**src/rtl/addsub_pkg.sv**
```systemverilog
// Shared definitions for the add/subtract accumulator slice.
//   state_e : IDLE -> EXEC -> RESP request/response sequence
//   OP_ADD  : in_op encoding for add
//   OP_SUB  : in_op encoding for subtract
package addsub_pkg;

    typedef enum logic [1:0] {
        IDLE = 2'd0,
        EXEC = 2'd1,
        RESP = 2'd2
    } state_e;

    localparam logic OP_ADD = 1'b0;
    localparam logic OP_SUB = 1'b1;

endpackage

```
**src/rtl/adder_subtractor.sv**
```systemverilog
// Combinational WIDTH-bit adder/subtractor.
//   a, b : operands
//   k    : 0 = a + b, 1 = a - b (two's complement, a + ~b + 1)
//   sum  : result modulo 2^WIDTH
//   cout : carry out; for subtract, 1 means a >= b (no borrow)
module adder_subtractor #(
    parameter int unsigned WIDTH = 4
) (
    input  logic [WIDTH-1:0] a,
    input  logic [WIDTH-1:0] b,
    input  logic             k,
    output logic [WIDTH-1:0] sum,
    output logic             cout
);

    logic [WIDTH-1:0] b_eff;
    logic [WIDTH:0]   full;

    always_comb begin
        b_eff = k ? ~b : b;
        // k doubles as the +1 of the two's-complement negation
        full  = {1'b0, a} + {1'b0, b_eff} + {{WIDTH{1'b0}}, k};
        sum   = full[WIDTH-1:0];
        cout  = full[WIDTH];
    end

endmodule

```
**src/rtl/addsub_accumulator.sv**
```systemverilog
// Handshaked add/subtract accumulator.
// One request is taken in IDLE, applied to the accumulator in EXEC, and the
// result is held in RESP until the consumer takes it (3 cycles per operation).
//   clk, rst_n          : clock, asynchronous active-low reset
//   in_valid/in_ready   : request handshake (in_ready only in IDLE)
//   in_op, in_clr       : 0 = add / 1 = subtract; clr loads in_data instead
//   in_data             : operand
//   out_valid/out_ready : response handshake
//   out_acc, out_cout   : accumulator and carry of the last operation
//   ovf_sticky          : set by add carry or subtract borrow, cleared by clr
//   op_count            : completed responses, wraps at 256
// Build option: define ADDSUB_ACC_SAT_EN to saturate instead of wrapping
// (add overflow -> all ones, subtract borrow -> 0).
module addsub_accumulator
    import addsub_pkg::*;
#(
    parameter int unsigned WIDTH = 4
) (
    input  logic             clk,
    input  logic             rst_n,
    input  logic             in_valid,
    output logic             in_ready,
    input  logic             in_op,
    input  logic             in_clr,
    input  logic [WIDTH-1:0] in_data,
    output logic             out_valid,
    input  logic             out_ready,
    output logic [WIDTH-1:0] out_acc,
    output logic             out_cout,
    output logic             ovf_sticky,
    output logic [7:0]       op_count
);

    state_e           state_q;
    logic [WIDTH-1:0] opnd_q;
    logic             op_q;
    logic             clr_q;
    logic [WIDTH-1:0] acc_q;
    logic             cout_q;
    logic             ovf_q;
    logic             valid_q;
    logic [7:0]       count_q;

    logic [WIDTH-1:0] add_sum;
    logic             add_cout;
    logic [WIDTH-1:0] acc_next;
    logic             ovf_set;

    adder_subtractor #(
        .WIDTH (WIDTH)
    ) u_addsub (
        .a    (acc_q),
        .b    (opnd_q),
        .k    (op_q),
        .sum  (add_sum),
        .cout (add_cout)
    );

    always_comb begin
        // add overflows on carry, subtract underflows on missing carry
        ovf_set  = (op_q == OP_ADD) ? add_cout : ~add_cout;
        acc_next = add_sum;
`ifdef ADDSUB_ACC_SAT_EN
        if (ovf_set) begin
            acc_next = (op_q == OP_ADD) ? {WIDTH{1'b1}} : {WIDTH{1'b0}};
        end
`endif
    end

    always_ff @(posedge clk or negedge rst_n) begin
        if (!rst_n) begin
            state_q <= IDLE;
            opnd_q  <= '0;
            op_q    <= OP_ADD;
            clr_q   <= 1'b0;
            acc_q   <= '0;
            cout_q  <= 1'b0;
            ovf_q   <= 1'b0;
            valid_q <= 1'b0;
            count_q <= 8'd0;
        end else begin
            case (state_q)
                IDLE: begin
                    if (in_valid) begin
                        opnd_q  <= in_data;
                        op_q    <= in_op;
                        clr_q   <= in_clr;
                        state_q <= EXEC;
                    end
                end
                EXEC: begin
                    if (clr_q) begin
                        acc_q  <= opnd_q;
                        cout_q <= 1'b0;
                        ovf_q  <= 1'b0;
                    end else begin
                        acc_q  <= acc_next;
                        cout_q <= add_cout;
                        if (ovf_set) begin
                            ovf_q <= 1'b1;
                        end
                    end
                    valid_q <= 1'b1;
                    state_q <= RESP;
                end
                RESP: begin
                    if (out_ready) begin
                        valid_q <= 1'b0;
                        count_q <= count_q + 8'd1;
                        state_q <= IDLE;
                    end
                end
                default: begin
                    valid_q <= 1'b0;
                    state_q <= IDLE;
                end
            endcase
        end
    end

    assign in_ready   = (state_q == IDLE);
    assign out_valid  = valid_q;
    assign out_acc    = acc_q;
    assign out_cout   = cout_q;
    assign ovf_sticky = ovf_q;
    assign op_count   = count_q;

endmodule

```
**config.mk**
```make
export PLATFORM = asap7
export DESIGN_NAME = addsub_accumulator
export DESIGN_NICKNAME = d
export VERILOG_FILES = /design/src/rtl/addsub_pkg.sv /design/src/rtl/adder_subtractor.sv /design/src/rtl/addsub_accumulator.sv
export SDC_FILE = /design/constraint.sdc
export NUM_CORES = 1
export LEC_CHECK = 0
export ABC_AREA = 1
export BUFFER_PORTS_ARGS = -buffer_cell BUFx2_ASAP7_75t_R
export CORE_ASPECT_RATIO = 0.9
export CORE_MARGIN = 0.75
export CORE_UTILIZATION = 45
export CORNER = BC
export DETAILED_ROUTE_END_ITERATION = 8
export PLACE_DENSITY_LB_ADDON = 0.05
export RECOVER_POWER = 100
export SYNTH_ARGS = -nofsm -noshare
export SYNTH_HDL_FRONTEND = slang
export SYNTH_HIERARCHICAL = 1
export SYNTH_MINIMUM_KEEP_SIZE = 0
export SYNTH_SLANG_ARGS = --single-unit
export TNS_END_PERCENT = 30
```
**constraint.sdc**
```tcl
# times in ps, capacitances in fF
create_clock -name clk -period 225 [get_ports clk]
set_clock_uncertainty 20 [all_clocks]
set_input_delay 33.75 -clock clk [delete_from_list [all_inputs] [get_ports clk]]
set_output_delay 33.75 -clock clk [all_outputs]
set_load 2 [all_outputs]
```
Word-level counts from Yosys, hierarchy flattened
Cells that the tools add are included.

word-level totals
  register bits after elaboration = 23
  input bits = 10
  output and inout bits = 16
  word-level logic and storage cells = 37

operators by class
  add/subtract/negate cells = 3
  eq/ne operators = 4
  mux-type cells = 11
  bitwise gates (word level) = 3
  reduce and logical (&&, ||, !) cells = 7

operators with widths
  cell                                                  number
  AND reduction 2 bit                                   5
  adder 8 x 1 -> 8 bit (second input constant)          1
  two-way mux 4 bit                                     2
  case mux 2 bit (3 select lines)                       1
  adder 4 x 4 -> 5 bit                                  1
  adder 5 x 1 -> 5 bit                                  1
  two-way mux 1 bit                                     5
  two-way mux 2 bit                                     2
  != test 2 bit (second input constant)                 2
  NOT 4 bit                                             1
  case mux 1 bit (3 select lines)                       1
  equality test 2 x 1 -> 1 bit (second input constant)  1
  equality test 2 bit (second input constant)           1
  zero test 2 bit                                       1
  NOT 1 bit                                             2
  nonzero test 2 bit                                    1

Longest topological paths before layout
Gate-level depths: netlist of run 1.

  depth after elaboration = 8
  depth in mapped cells = 11
  mapped depth without buffers = 11

Hierarchy
The synthesis of run 1 kept the hierarchy.

modules (own cells, without submodules)
  module              instances  cells an instance  area each (um^2)  sequential area each (um^2)
  addsub_accumulator  1          121                17.817            8.719
  adder_subtractor    1          26                 3.033             0.000

Least setup slack after synthesis of run 1
No wires, ideal clock.

  path type = reg-to-reg
  start = reg op_q
  end = reg ovf_q (netlist: ovf_sticky)
  library setup time = 14.7 ps
  arrival = 204.6 ps
  data required time = 190.3 ps
  setup slack = -14.2 ps
  cell stages (with the launch flop) = 11
  buffers on the path = 0
  period minus slack after synthesis = 239.2 ps
  cell sequence = DFFASRHQNx1 INVx1 XOR2x2 FAx1 INVx1 NAND2x1 AOI21x1 INVx1 NAND2x1 AND3x1 OA21x2

between the ends
  longest elaborated chain between the ends = 7

RTL lines
  what                             line                       RTL
  start, declared                  addsub_accumulator.sv:36   logic op_q;
  start signal, assigned           addsub_accumulator.sv:86   op_q <= in_op;
  two-way mux 4 bit                adder_subtractor.sv:20     b_eff = k ? ~b : b;
  adder 4 x 4 -> 5 bit             adder_subtractor.sv:22     full = {1'b0, a} + {1'b0, b_eff} + {{WIDTH{1'b0}}, k};
  adder 5 x 1 -> 5 bit *           adder_subtractor.sv:22
  named net add_cout               addsub_accumulator.sv:45   logic add_cout;
  NOT 1 bit                        addsub_accumulator.sv:61   ovf_set = (op_q == OP_ADD) ? add_cout : ~add_cout;
  two-way mux 1 bit *              addsub_accumulator.sv:61
  nonzero test 2 bit (no line) *   --
  AND reduction 2 bit (no line) *  --
  end signal, assigned             addsub_accumulator.sv:78   ovf_q <= 1'b0;
  end signal, assigned             addsub_accumulator.sv:95   ovf_q <= 1'b0;
  end signal, assigned             addsub_accumulator.sv:100  ovf_q <= 1'b1;
  end, declared                    addsub_accumulator.sv:40   logic ovf_q;

Mark *: on every way through the listed nets, which the timed path passes. The rest lies on a longest branch.
A chain may end at the register's enable or synchronous reset.

Final worst setup path of run 1
Ends and elaborated chain as after synthesis.

==> summary.md, run 1 <==
| Metric | Value |
|---|---|
| Sw frac | 44.3% |
| Pwr Density | 43,400 nW/um^2 |
| Remaining antenna violation count | 0 |
| Most used cell, CP | NAND2x1 |
| Share of cells above drive strength 1 | 35.3% |
| Worst-path cell chain | INVx2 > AND2x2 > NOR2x2 > NAND2x1 > AND2x4 > NAND2x1 > AOI21x1 > INVx1 > NAND2x1 > AND3x1 > OA21x2 |
| Period utilization | between 90% and 100% |
| Worst-path fanout max | 6 |
| Slew HR | roughly three quarters |
| Initial Util | 47.1% |
| CTS tree | done |
| Setup TNS | 0 ps |
| Die H | 7.96 um |
| Layout Nets | 233 |
| Seq/Total Area, Yosys | 41.8% |
| Clock Path Buffers | 2 |
| Num ports | 26 |
| Peak Freq | 4490 MHz |
| FP Rows | 23 |
| Worst vdd ir | 13.6 mV |
| Sink Count | 23 |
| Post_cts resized | 0 |
| Netlist cell types | 27 |
| Worst setup EP type | flop |
| RSZ-0062 raised after global routing | true |
| Drt drc | 0 |
| Least-Margin Pin Slew | between 70 and 80 ps |
| First-pass GRT wire length | 590 um |
| Largest family of logic cells by synthesized area | simple AND/OR/NAND/NOR gates |
| H-Tree Depth | 1 |
| CP Launch Type | flop |
| Vias in the first global route | about 1.4k |
| Total Routing Usage GR | a little under 7% |
| Pleak | 0.0134 uW |
| CP startpoint | op_q$_DFFE_PN0P_ |
| Reg clk slew, reported paths | 30 ps |
| Outcome | complete, no violations |
| M2 Routed Length | 146 um |
| Core box area | 44.3 sq um |
| Min Tclk post-route | 223 ps |
| Hold WC Path Type | input port to asynchronous set/reset pin |
| Yosys reg bits | 23 |
| Die width | ~8.7 um |
| Avg WL per Cell | 1.29 um |
| Adder-Cell Fraction of Synth Area | less than 1% |
| Layout area overhead | 29.0% |
| Cts bufs inserted | 3 |
| ANT cells | 0 |
| Root Driver | BUFx2 |
| Largest net degree at the start of global routing | 24 |
| Hold violation count in the final report | 0 |
| Worst path slowest cell | DFFASRHQNx1 |
| M3 routed WL | 168 um |
| Post-synthesis xor/xnor area fraction | under 10% |
| Internal | 650 uW |
| Hpwl dp | 277 um |
| Max cap viols | 0 |
| Required time worst endpoint | ~230 ps |
| GPL Wtd Cong | roughly 0.52 |
| Syn Area/Cell | 0.142 sq um |
| Mapped Area | 20.8 sq um |
| Sequential share of power | 26.5% |
| Gate Count Post-Synth | 147 |
| Gate power share | 67.4% |
| Setup Viol. Count Final | 0 |
| Number of vias per cell | 5.29 |
| I/O Buffers | 25 |
| Max-slew violation count | 0 |
| Simple-gate portion of the synthesized area | 25.9% |
| RR Startpoint | op_q$_DFFE_PN0P_ |
| Yosys warns | 33 |
| GRT overflow | 0 |
| Layout Utilization | 60.7% |
| Sw power | a little over 500 uW |
| Iter 0 DRT Violations | 8 |
| Clk network pwr share | 6.1% |
| Final WL | roughly 350 um |
| DIE AREA | 69.0 sq um |
| First-pass detailed-route iteration total | 2 |
| Crit path arrival time | 230 ps |
| WS Path Type | flop to flop |
| Worst-skew pair later-pin latency | 36 ps |
| Compound-Gate Fraction of Synth Area | 16.6% |
| Via count | 1,413 |
| Largest stage delay, worst path | around 49 ps |
| M4 routed WL | roughly 22 um |
## cells in the final DEF, fill, tap and decap left out, types with 2 or more instances in the layout
cell type / synthesis / final
TIEHIx1: 1 / 23
NOR2x2: 5 / 3
INVx1: 27 / 27
XOR2x1: 2 / 2
NOR3x1: 3 / 3
BUFx2: 0 / 40
INVx2: 3 / 3
OAI21x1: 6 / 6
DFFASRHQNx1: 23 / 23
AOI21x1: 5 / 5
NAND2x1: 13 / 14
XOR2x2: 6 / 6
OAI22x1: 4 / 4
AND2x2: 3 / 3
AND3x1: 8 / 8
NAND3x1: 2 / 2
BUFx3: 0 / 13
OA21x2: 4 / 4
AO21x1: 12 / 12
NOR2x1: 10 / 12
## routing by layer
metal	vias up	track usage (%)	part of all wire [%]
M1	577	-	-
M2	766	15.6	42
M3	57	13.7	49
M4	13	1.53	6.4
M5	0	2.12	2.3
M6	0	0	0
M7	-	0	0
## worst max-delay path: cells and delay by family, from the launching register on
family                 cells  cell delay (ps)
buffers and inverters      2               24
AND/OR/NAND/NOR            7               90
flip-flops                 1               49
AO/OA/AOI/OAI              2               29
## Yosys cell counts
| cell type | number | area, sq um |
|---|---|---|
| AND2x2 | 3 | 0.262 |
| AOI21x1 | 5 | 0.583 |
| INVx2 | 3 | 0.175 |
| AND3x1 | 8 | 0.700 |
| AND2x4 | 1 | 0.146 |
| NOR3x1 | 3 | 0.481 |
| TIEHIx1 | 1 | 0.0437 |
| INVx4 | 1 | 0.0875 |
| NAND3x2 | 1 | 0.292 |
| OAI22x1 | 4 | 0.583 |
| XOR2x1 | 2 | 0.350 |
| OA21x2 | 4 | 0.408 |
| XOR2x2 | 6 | 0.962 |
| DFFASRHQNx1 | 23 | 8.72 |
| INVx1 | 27 | 1.18 |
| BUFx6f | 1 | 0.146 |
| NAND2x1 | 13 | 1.14 |
| NOR2x1 | 10 | 0.875 |
| AO21x1 | 12 | 1.05 |
| NAND3x1 | 2 | 0.321 |
| FAx1 | 1 | 0.204 |
| NAND2x2 | 2 | 0.292 |
| AND2x6 | 1 | 0.175 |
| AOI22x1 | 1 | 0.146 |
| NOR2x2 | 5 | 0.729 |
| OAI21x1 | 6 | 0.700 |
| INVx5 | 1 | 0.102 |
## area by class of cell
class,instances,area (sq um)
Clock buffer,4,0.292
Fill cell,261,17.4
Sequential cell,23,8.72
Tap cell,46,1.34
Tie cell,23,1.01
Multi-Input combinational cell,90,10.2
Timing Repair Buffer,49,3.76
Inverter,32,1.55
## repair_timing
item | 4_1_cts | 5_1_grt
pin swaps | 0 | 2
endpoints found under the setup margin | 1 | 1
hold endpoints to repair | 32 | 0
setup buffers | 2 | 0
hold buffers | 10 | 0
## worst paths after layout
kind / to / slack, ps / cells past startpoint
worst max register to register: ovf_sticky$_DFFE_PN0P_ / 2 / 11
max in group asynchronous: op_count[2]$_DFFE_PN0P_ / 160 / 3
worst max-delay path: ovf_sticky$_DFFE_PN0P_ / 2 / 11
min in group clk: op_q$_DFFE_PN0P_ / 8 / 4
worst min-delay path: out_valid$_DFFE_PN0P_ / 6 / 3
worst min register to register: out_acc[0]$_DFFE_PN0P_ / 20 / 1
## sequential cells by signal, indices dropped and copies added (netlist names)
signal and cells:
state_q 2, clr_q 1, out_valid 1, out_cout 1
opnd_q 4, ovf_sticky 1, out_acc 4, op_q 1
op_count 8
## through the flow
stage,total power [uW],cells,area [sq um],hold slack (ps),setup WS (ps)
after global placement,1080,251,25.9,19.1,4.27
final,1170,267,26.9,6.07,2.40
after detailed placement,1090,251,25.9,19.1,1.29
after global routing,1220,267,26.9,6.87,-7.59
after CTS,1180,267,27.1,5.81,0.163
after floorplan,917,169,21.8,-3.15,-6.10
## power groups by stage
stage / sequential, uW / combinational [uW] / clock, uW
after global routing: 315 / 824 / 78.2
after global placement: 315 / 770 / 0
after floorplan: 305 / 613 / 0
after CTS: 311 / 797 / 73.3
after detailed placement: 316 / 779 / 0
final: 309 / 786 / 71.6
## kinds of logic after synthesis
group / count (synthesis)
xor+xnor: 8
other cells: 1
flops: 23
simple gates: 49
compound gates: 32
fa+ha+maj: 1
buf+inv: 33
Power figures use the tool's default switching activity.
==> inputs of run 2 (changes only) <==
Settings changed: TNS_END_PERCENT 30 to 5.
Clock period 225 ps to 250 ps, I/O delays scaled along.
==> run 2 against run 1 <==
Setup slack better by 9.1 ps. First-iteration DRC count increased by 100%. Combinational power shrank 21%. Routed wire length is 2.6% lower. Via count down 2.5%. Core utilization is 2.7 points lower. Critical path type unchanged. Critical endpoint unchanged. Largest cell class unchanged. Largest power group unchanged.
==> summary.md, run 2 (synthesis results as in run 1) <==
| Metric | Value |
|---|---|
| Outcome | complete, no violations (unchanged) |
| First-pass GRT wire length | 571 um (was 590 um) |
| CTS tree | done (unchanged) |
| RR Startpoint | op_q$_DFFE_PN0P_ (unchanged) |
| GPL Wtd Cong | 0.537 (was 0.524) |
| Peak Freq | 4190 MHz (was 4490 MHz) |
| Hold Path End | out_valid$_DFFE_PN0P_ |
| Worst-path fanout max | 7 (was 6) |
| Number of vias per cell | 5.44 (was 5.29) |
| Post-route cell area | 25.7 sq um (was 26.9 sq um) |
| GR Util M3 | 13.3% (was 13.7%) |
| Die width | 8.67 um (unchanged) |
| Worst vdd ir | 12.1 mV (was 13.6 mV) |
| Cts bufs inserted | 3 (unchanged) |
| Initial Util | 47.1% (unchanged) |
| Period utilization | 95.4% (was 98.9%) |
| Num ports | 26 (unchanged) |
| Core box area | 44.3 sq um (unchanged) |
| Min-delay src | out_ready |
| Hold violation count in the final report | 0 (unchanged) |
| Worst-skew pair later-pin latency | 36 ps (about the same) |
| Largest net degree at the start of global routing | 19 (was 24) |
| R2R depth | 10 (was 11) |
| Post-CTS Setup Bufs | 0 (was 2) |
| Required time worst endpoint | 256 ps (was 232 ps) |
| Min Tclk post-route | 239 ps (was 223 ps) |
| Share of cells above drive strength 1 | 30.4% (was 35.3%) |
| Crit path arrival time | 245 ps (was 230 ps) |
| Fill cells | 273 (was 261) |
| CP startpoint | op_q$_DFFE_PN0P_ (unchanged) |
| WS Path Type | flop to flop (unchanged) |
| Most frequent cells in the layout | BUFx2, INVx1, DFFASRHQNx1, TIEHIx1, NAND2x1 (unchanged) |
| First-pass detailed-route iteration total | 2 (unchanged) |
| Placed Area | 24.9 sq um (was 25.9 sq um) |
| GRT busiest layer | M2 (unchanged) |
| DIE AREA | 69.0 sq um (unchanged) |
| Slew HR | 76.7% (was 76.3%) |
| Pleak | 0.0125 uW (was 0.0134 uW) |
| Layout Nets | 219 (was 233) |
| Reg-to-reg slack, setup | 11 ps (was 2 ps) |
| Most common cell after layout, fill and taps aside | BUFx2 (unchanged) |
| Die H | 7.96 um (unchanged) |
| Drt drc | 0 (unchanged) |
| GRT M4 Usage | 1.59% (was 1.53%) |
| GRT overflow | 0 (unchanged) |
| Hpwl dp | 274 um (was 277 um) |
| Max cap viols | 0 (unchanged) |
| Setup TNS | 0 ps (unchanged) |
| Hold WS | 2.60 ps (was 6.07 ps) |
| Setup Viol. Count Final | 0 (unchanged) |
| Total Routing Usage GR | 6.51% (was 6.75%) |
| I/O Buffers | 25 (unchanged) |
| CP Launch Type | flop (unchanged) |
| FP Rows | 23 (unchanged) |
| Max reg flops | 8 (unchanged) |
| RR Endpoint | ovf_sticky$_DFFE_PN0P_ (unchanged) |
| Iter 0 DRT Violations | 16 (was 8) |
| Layout Utilization | 58.0% (was 60.7%) |
| Hold depth | 3 |
| Least-Margin Pin Slew | 74.5 ps (was 75.8 ps) |
| H-Tree Depth | 1 (unchanged) |
| Layout area overhead | 23.2% (was 29.0%) |
| Final WL | 336 um (was 345 um) |
| Avg WL per Cell | 1.33 um (was 1.29 um) |
| Clock Path Buffers | 2 (unchanged) |
| RSZ-0062 raised after global routing | false (was true) |
| Vias in the first global route | 1,383 (was 1,395) |
| M2 usage | 14.6% (was 15.6%) |
| Root Driver | BUFx2 (unchanged) |
| Sink Count | 23 (unchanged) |
| ANT cells | 0 (unchanged) |
| Via count | 1,377 (was 1,413) |
| Pwr Density | 38,400 nW/um^2 (was 43,400 nW/um^2) |
| Hold WC Path Type | input port to flop (was input port to asynchronous set/reset pin) |
| Worst setup EP type | flop (unchanged) |
| Remaining antenna violation count | 0 (unchanged) |
| Reg clk slew, reported paths | 31 ps (was 30 ps) |
| Max-slew violation count | 0 (unchanged) |
## run 2: changes by cell type in the layout (fill, tap and decap cells not counted), sizes merged
cell and delta:
BUF -14
## run 2: report_power, final
part | switching [uW] | total, uW | internal [uW]
registers | 57.5 | 277 | 219
logic | 345 | 621 | 277
clock network | 44.5 | 88.1 | 43.6
## run 2: worst max path at each step
| stage | end | depth (start not counted) |
|---|---|---|
| after floorplan | ovf_sticky$_DFFE_PN0P_ | 10 |
| after global placement | ovf_sticky$_DFFE_PN0P_ | 10 |
| after detailed placement | ovf_sticky$_DFFE_PN0P_ | 10 |
| after CTS | ovf_sticky$_DFFE_PN0P_ | 10 |
| after global routing | ovf_sticky$_DFFE_PN0P_ | 10 |
| final | ovf_sticky$_DFFE_PN0P_ | 10 |
## run 2: layout make-up
class                      instances  area [sq um]  share of cell area [%]
timing repair buffer              35          2.55                    9.93
clock buffer                       4         0.452                    1.76
inverter                          32          1.55                    6.02
sequential                        23          8.72                    33.9
tie                               23          1.01                    3.92
tap                               46          1.34                    5.22
multi-input combinational         90          10.1                    39.2
## run 2: layer usage
metal  part of all wire (%)  wire, um
M2                       41       138
M3                       49       164
M4                      6.3        21
M5                      3.6        12
M6                        0         0
M7                        0         0
## run 2: per-stage QoR
stage | setup WS (ps) | std cells | total power, uW
2_1_floorplan | 10.8 | 169 | 825
5_1_grt | 1.87 | 253 | 1030
3_3_place_gp | 9.50 | 240 | 913
4_1_cts | 0.550 | 247 | 1010
3_5_place_dp | 2.84 | 240 | 922
6_report | 11.5 | 253 | 986
## run 2: worst max-delay path: stages, from the launching register on
cell         delay (ps)
DFFASRHQNx1          51
INVx2                18
XOR2x2               34
FAx1                 17
INVx1                14
NAND2x1               9
AOI21x1              14
INVx1                 9
NAND2x1               8
AND3x1               18
OA21x2               16
## run 2: what timing repair did
action | 4_1_cts | 5_1_grt
resized for setup | 0 | 1
hold buffers | 3 | 6
setup endpoints to repair | 0 | 1
endpoints found under the hold margin | 23 | 6
==> inputs of run 3 (changes only) <==
Settings changed: BUFFER_PORTS_ARGS -buffer_cell BUFx2_ASAP7_75t_R to not set, DONT_BUFFER_PORTS set to 1.
==> run 3 against run 2 <==
Combinational power shrank 6.1%. Sequential cell count is the same. Final area shrank 4.6%. Die area is the same. Fmax shrank 0.15%. Largest cell class unchanged. Highest routed layer unchanged.
==> summary.md, run 3 (synthesis results as in run 1) <==
| Metric | Value |
|---|---|
| Die H | 7.96 um (unchanged) |
| First-pass GRT wire length | 573 um (was 571 um) |
| Initial Util | 47.1% (unchanged) |
| CP Launch Type | flop (unchanged) |
| Hpwl dp | 266 um (was 274 um) |
| ANT cells | 0 (unchanged) |
| Largest stage delay, worst path | 51 ps (about the same) |
| Min Tclk post-route | 239 ps (about the same) |
| Placed Area | 23.2 sq um (was 24.9 sq um) |
| Sink Count | 23 (unchanged) |
| Total Routing Usage GR | 6.63% (was 6.51%) |
| Worst setup EP type | flop (unchanged) |
| Share of cells above drive strength 1 | 24.1% (was 30.4%) |
| Setup TNS | 0 ps (unchanged) |
| Worst-path cell chain | INVx2 > XOR2x2 > FAx1 > INVx1 > NAND2x1 > AOI21x1 > INVx1 > NAND2x1 > AND3x1 > OA21x2 (unchanged) |
| Setup Viol. Count Final | 0 (unchanged) |
| Worst path slowest cell | DFFASRHQNx1 (unchanged) |
| Layout Nets | 203 (was 219) |
| Num ports | 26 (unchanged) |
| Post-CTS Setup Bufs | 0 (unchanged) |
| I/O Buffers | 0 (was 25) |
| Avg WL per Cell | 1.43 um (was 1.33 um) |
| Pleak | 0.0117 uW (was 0.0125 uW) |
| DIE AREA | 69.0 sq um (unchanged) |
| FP Rows | 23 (unchanged) |
| Worst-path fanout max | 6 (was 7) |
| First-pass detailed-route iteration total | 2 (unchanged) |
| Reg clk slew, reported paths | 29 ps (was 31 ps) |
| Worst-skew pair later-pin latency | 36 ps (about the same) |
| Max cap viols | 0 (unchanged) |
| Layout area overhead | 17.6% (was 23.2%) |
| Root Driver | BUFx2 (unchanged) |
| Hold WC Path Type | input port to flop (unchanged) |
| Largest net degree at the start of global routing | 18 (was 19) |
| GRT overflow | 0 (unchanged) |
| Required time worst endpoint | 256 ps (about the same) |
| Outcome | complete, no violations (unchanged) |
| H-Tree Depth | 1 (unchanged) |
| Period utilization | 95.6% (was 95.4%) |
| CTS tree | done (unchanged) |
| WS Path Type | flop to flop (unchanged) |
| Most common cell after layout, fill and taps aside | INVx1 (was BUFx2) |
| Max-slew violation count | 0 (unchanged) |
| Worst vdd ir | 11.4 mV (was 12.1 mV) |
| Via count | 1,304 (was 1,377) |
| Clock Path Buffers | 2 (unchanged) |
| Die width | 8.67 um (unchanged) |
| Most frequent cells in the layout | INVx1, DFFASRHQNx1, TIEHIx1, BUFx2, NAND2x1 (was BUFx2, INVx1, DFFASRHQNx1, TIEHIx1, NAND2x1) |
| Hold WS | 2.01 ps (was 2.60 ps) |
| Vias in the first global route | 1,310 (was 1,383) |
| GPL Wtd Cong | 0.528 (was 0.537) |
| Post-route cell area | 24.5 sq um (was 25.7 sq um) |
| Slew HR | 76.8% (was 76.7%) |
| Peak Freq | 4190 MHz (about the same) |
| Pwr Density | 38,600 nW/um^2 (was 38,400 nW/um^2) |
| Max reg flops | 8 (unchanged) |
| Pwr Total | 947 uW (was 986 uW) |
| Iter 0 DRT Violations | 22 (was 16) |
| Least-Margin Pin Slew | 74.2 ps (was 74.5 ps) |
| Crit path arrival time | 245 ps (about the same) |
| Number of vias per cell | 5.50 (was 5.44) |
| Fill cells | 240 (was 273) |
| Drt drc | 0 (unchanged) |
| Final WL | 340 um (was 336 um) |
| Core box area | 44.3 sq um (unchanged) |
| Remaining antenna violation count | 0 (unchanged) |
| Area occupied by registers | 8.72 sq um (unchanged) |
| Hold violation count in the final report | 0 (unchanged) |
| Cts bufs inserted | 3 (unchanged) |
| RSZ-0062 raised after global routing | false (unchanged) |
| Area of the multi-input gates | 10.1 sq um (unchanged) |
[run 3: per-layer routing]
metal,wire length (um),up-vias,track usage [%]
M2,144,704,15.3
M1,-,516,-
M3,159,66,13.6
M5,11,0,1.99
M7,0,-,0
M4,24,18,1.41
M6,0,0,0
[run 3: worst paths after layout]
check / from / end / slack, ps / cells past startpoint
min in group asynchronous: rst_n / clr_q$_DFFE_PN0P_ / 6 / 3
hold / removal: in_op / op_q$_DFFE_PN0P_ / 2 / 3
max in group asynchronous: rst_n / op_count[1]$_DFFE_PN0P_ / 157 / 4
setup / recovery: op_q$_DFFE_PN0P_ / ovf_sticky$_DFFE_PN0P_ / 11 / 10
setup reg to reg: op_q$_DFFE_PN0P_ / ovf_sticky$_DFFE_PN0P_ / 11 / 10
hold reg to reg: out_acc[0]$_DFFE_PN0P_ / out_acc[0]$_DFFE_PN0P_ / 20 / 1
[run 3: critical path, delay by kind of cell (launching register included)]
family          cells  cell delay, ps
simple gates        3              35
buf+inv             3              42
xor+xnor            1              34
fa+ha+maj           1              17
flops               1              51
compound gates      2              29
[run 3: where the power goes]
part           leakage (uW)  switching (uW)  internal [uW]
combinational       0.00870             337            246
sequential          0.00264            56.7            219
clock              0.000359            43.7           43.6
total                0.0117             438            509
[run 3: area by class of cell]
type / instances / area share, %
multi-input cells: 90 / 41.1
tie cells: 23 / 4.10
repair buffers: 19 / 5.65
inverters: 32 / 6.25
well taps: 46 / 5.47
flip-flops and latches: 23 / 35.6
clock buffers: 4 / 1.84
[run 3: timing repair]
action | CTS | global route
endpoints found under the hold margin | 35 | 0
resized for setup | 0 | 1
endpoints found under the setup margin | 0 | 1
hold buffers | 17 | 0
[run 3: metrics by stage]
stage	worst slack, ps	std cells	utilization, %
2_1_floorplan	10.8	169	-
3_3_place_gp	10.2	216	52.4
3_5_place_dp	6.70	216	52.4
4_1_cts	4.40	237	56.2
5_1_grt	2.81	237	55.4
6_report	11.1	237	55.4
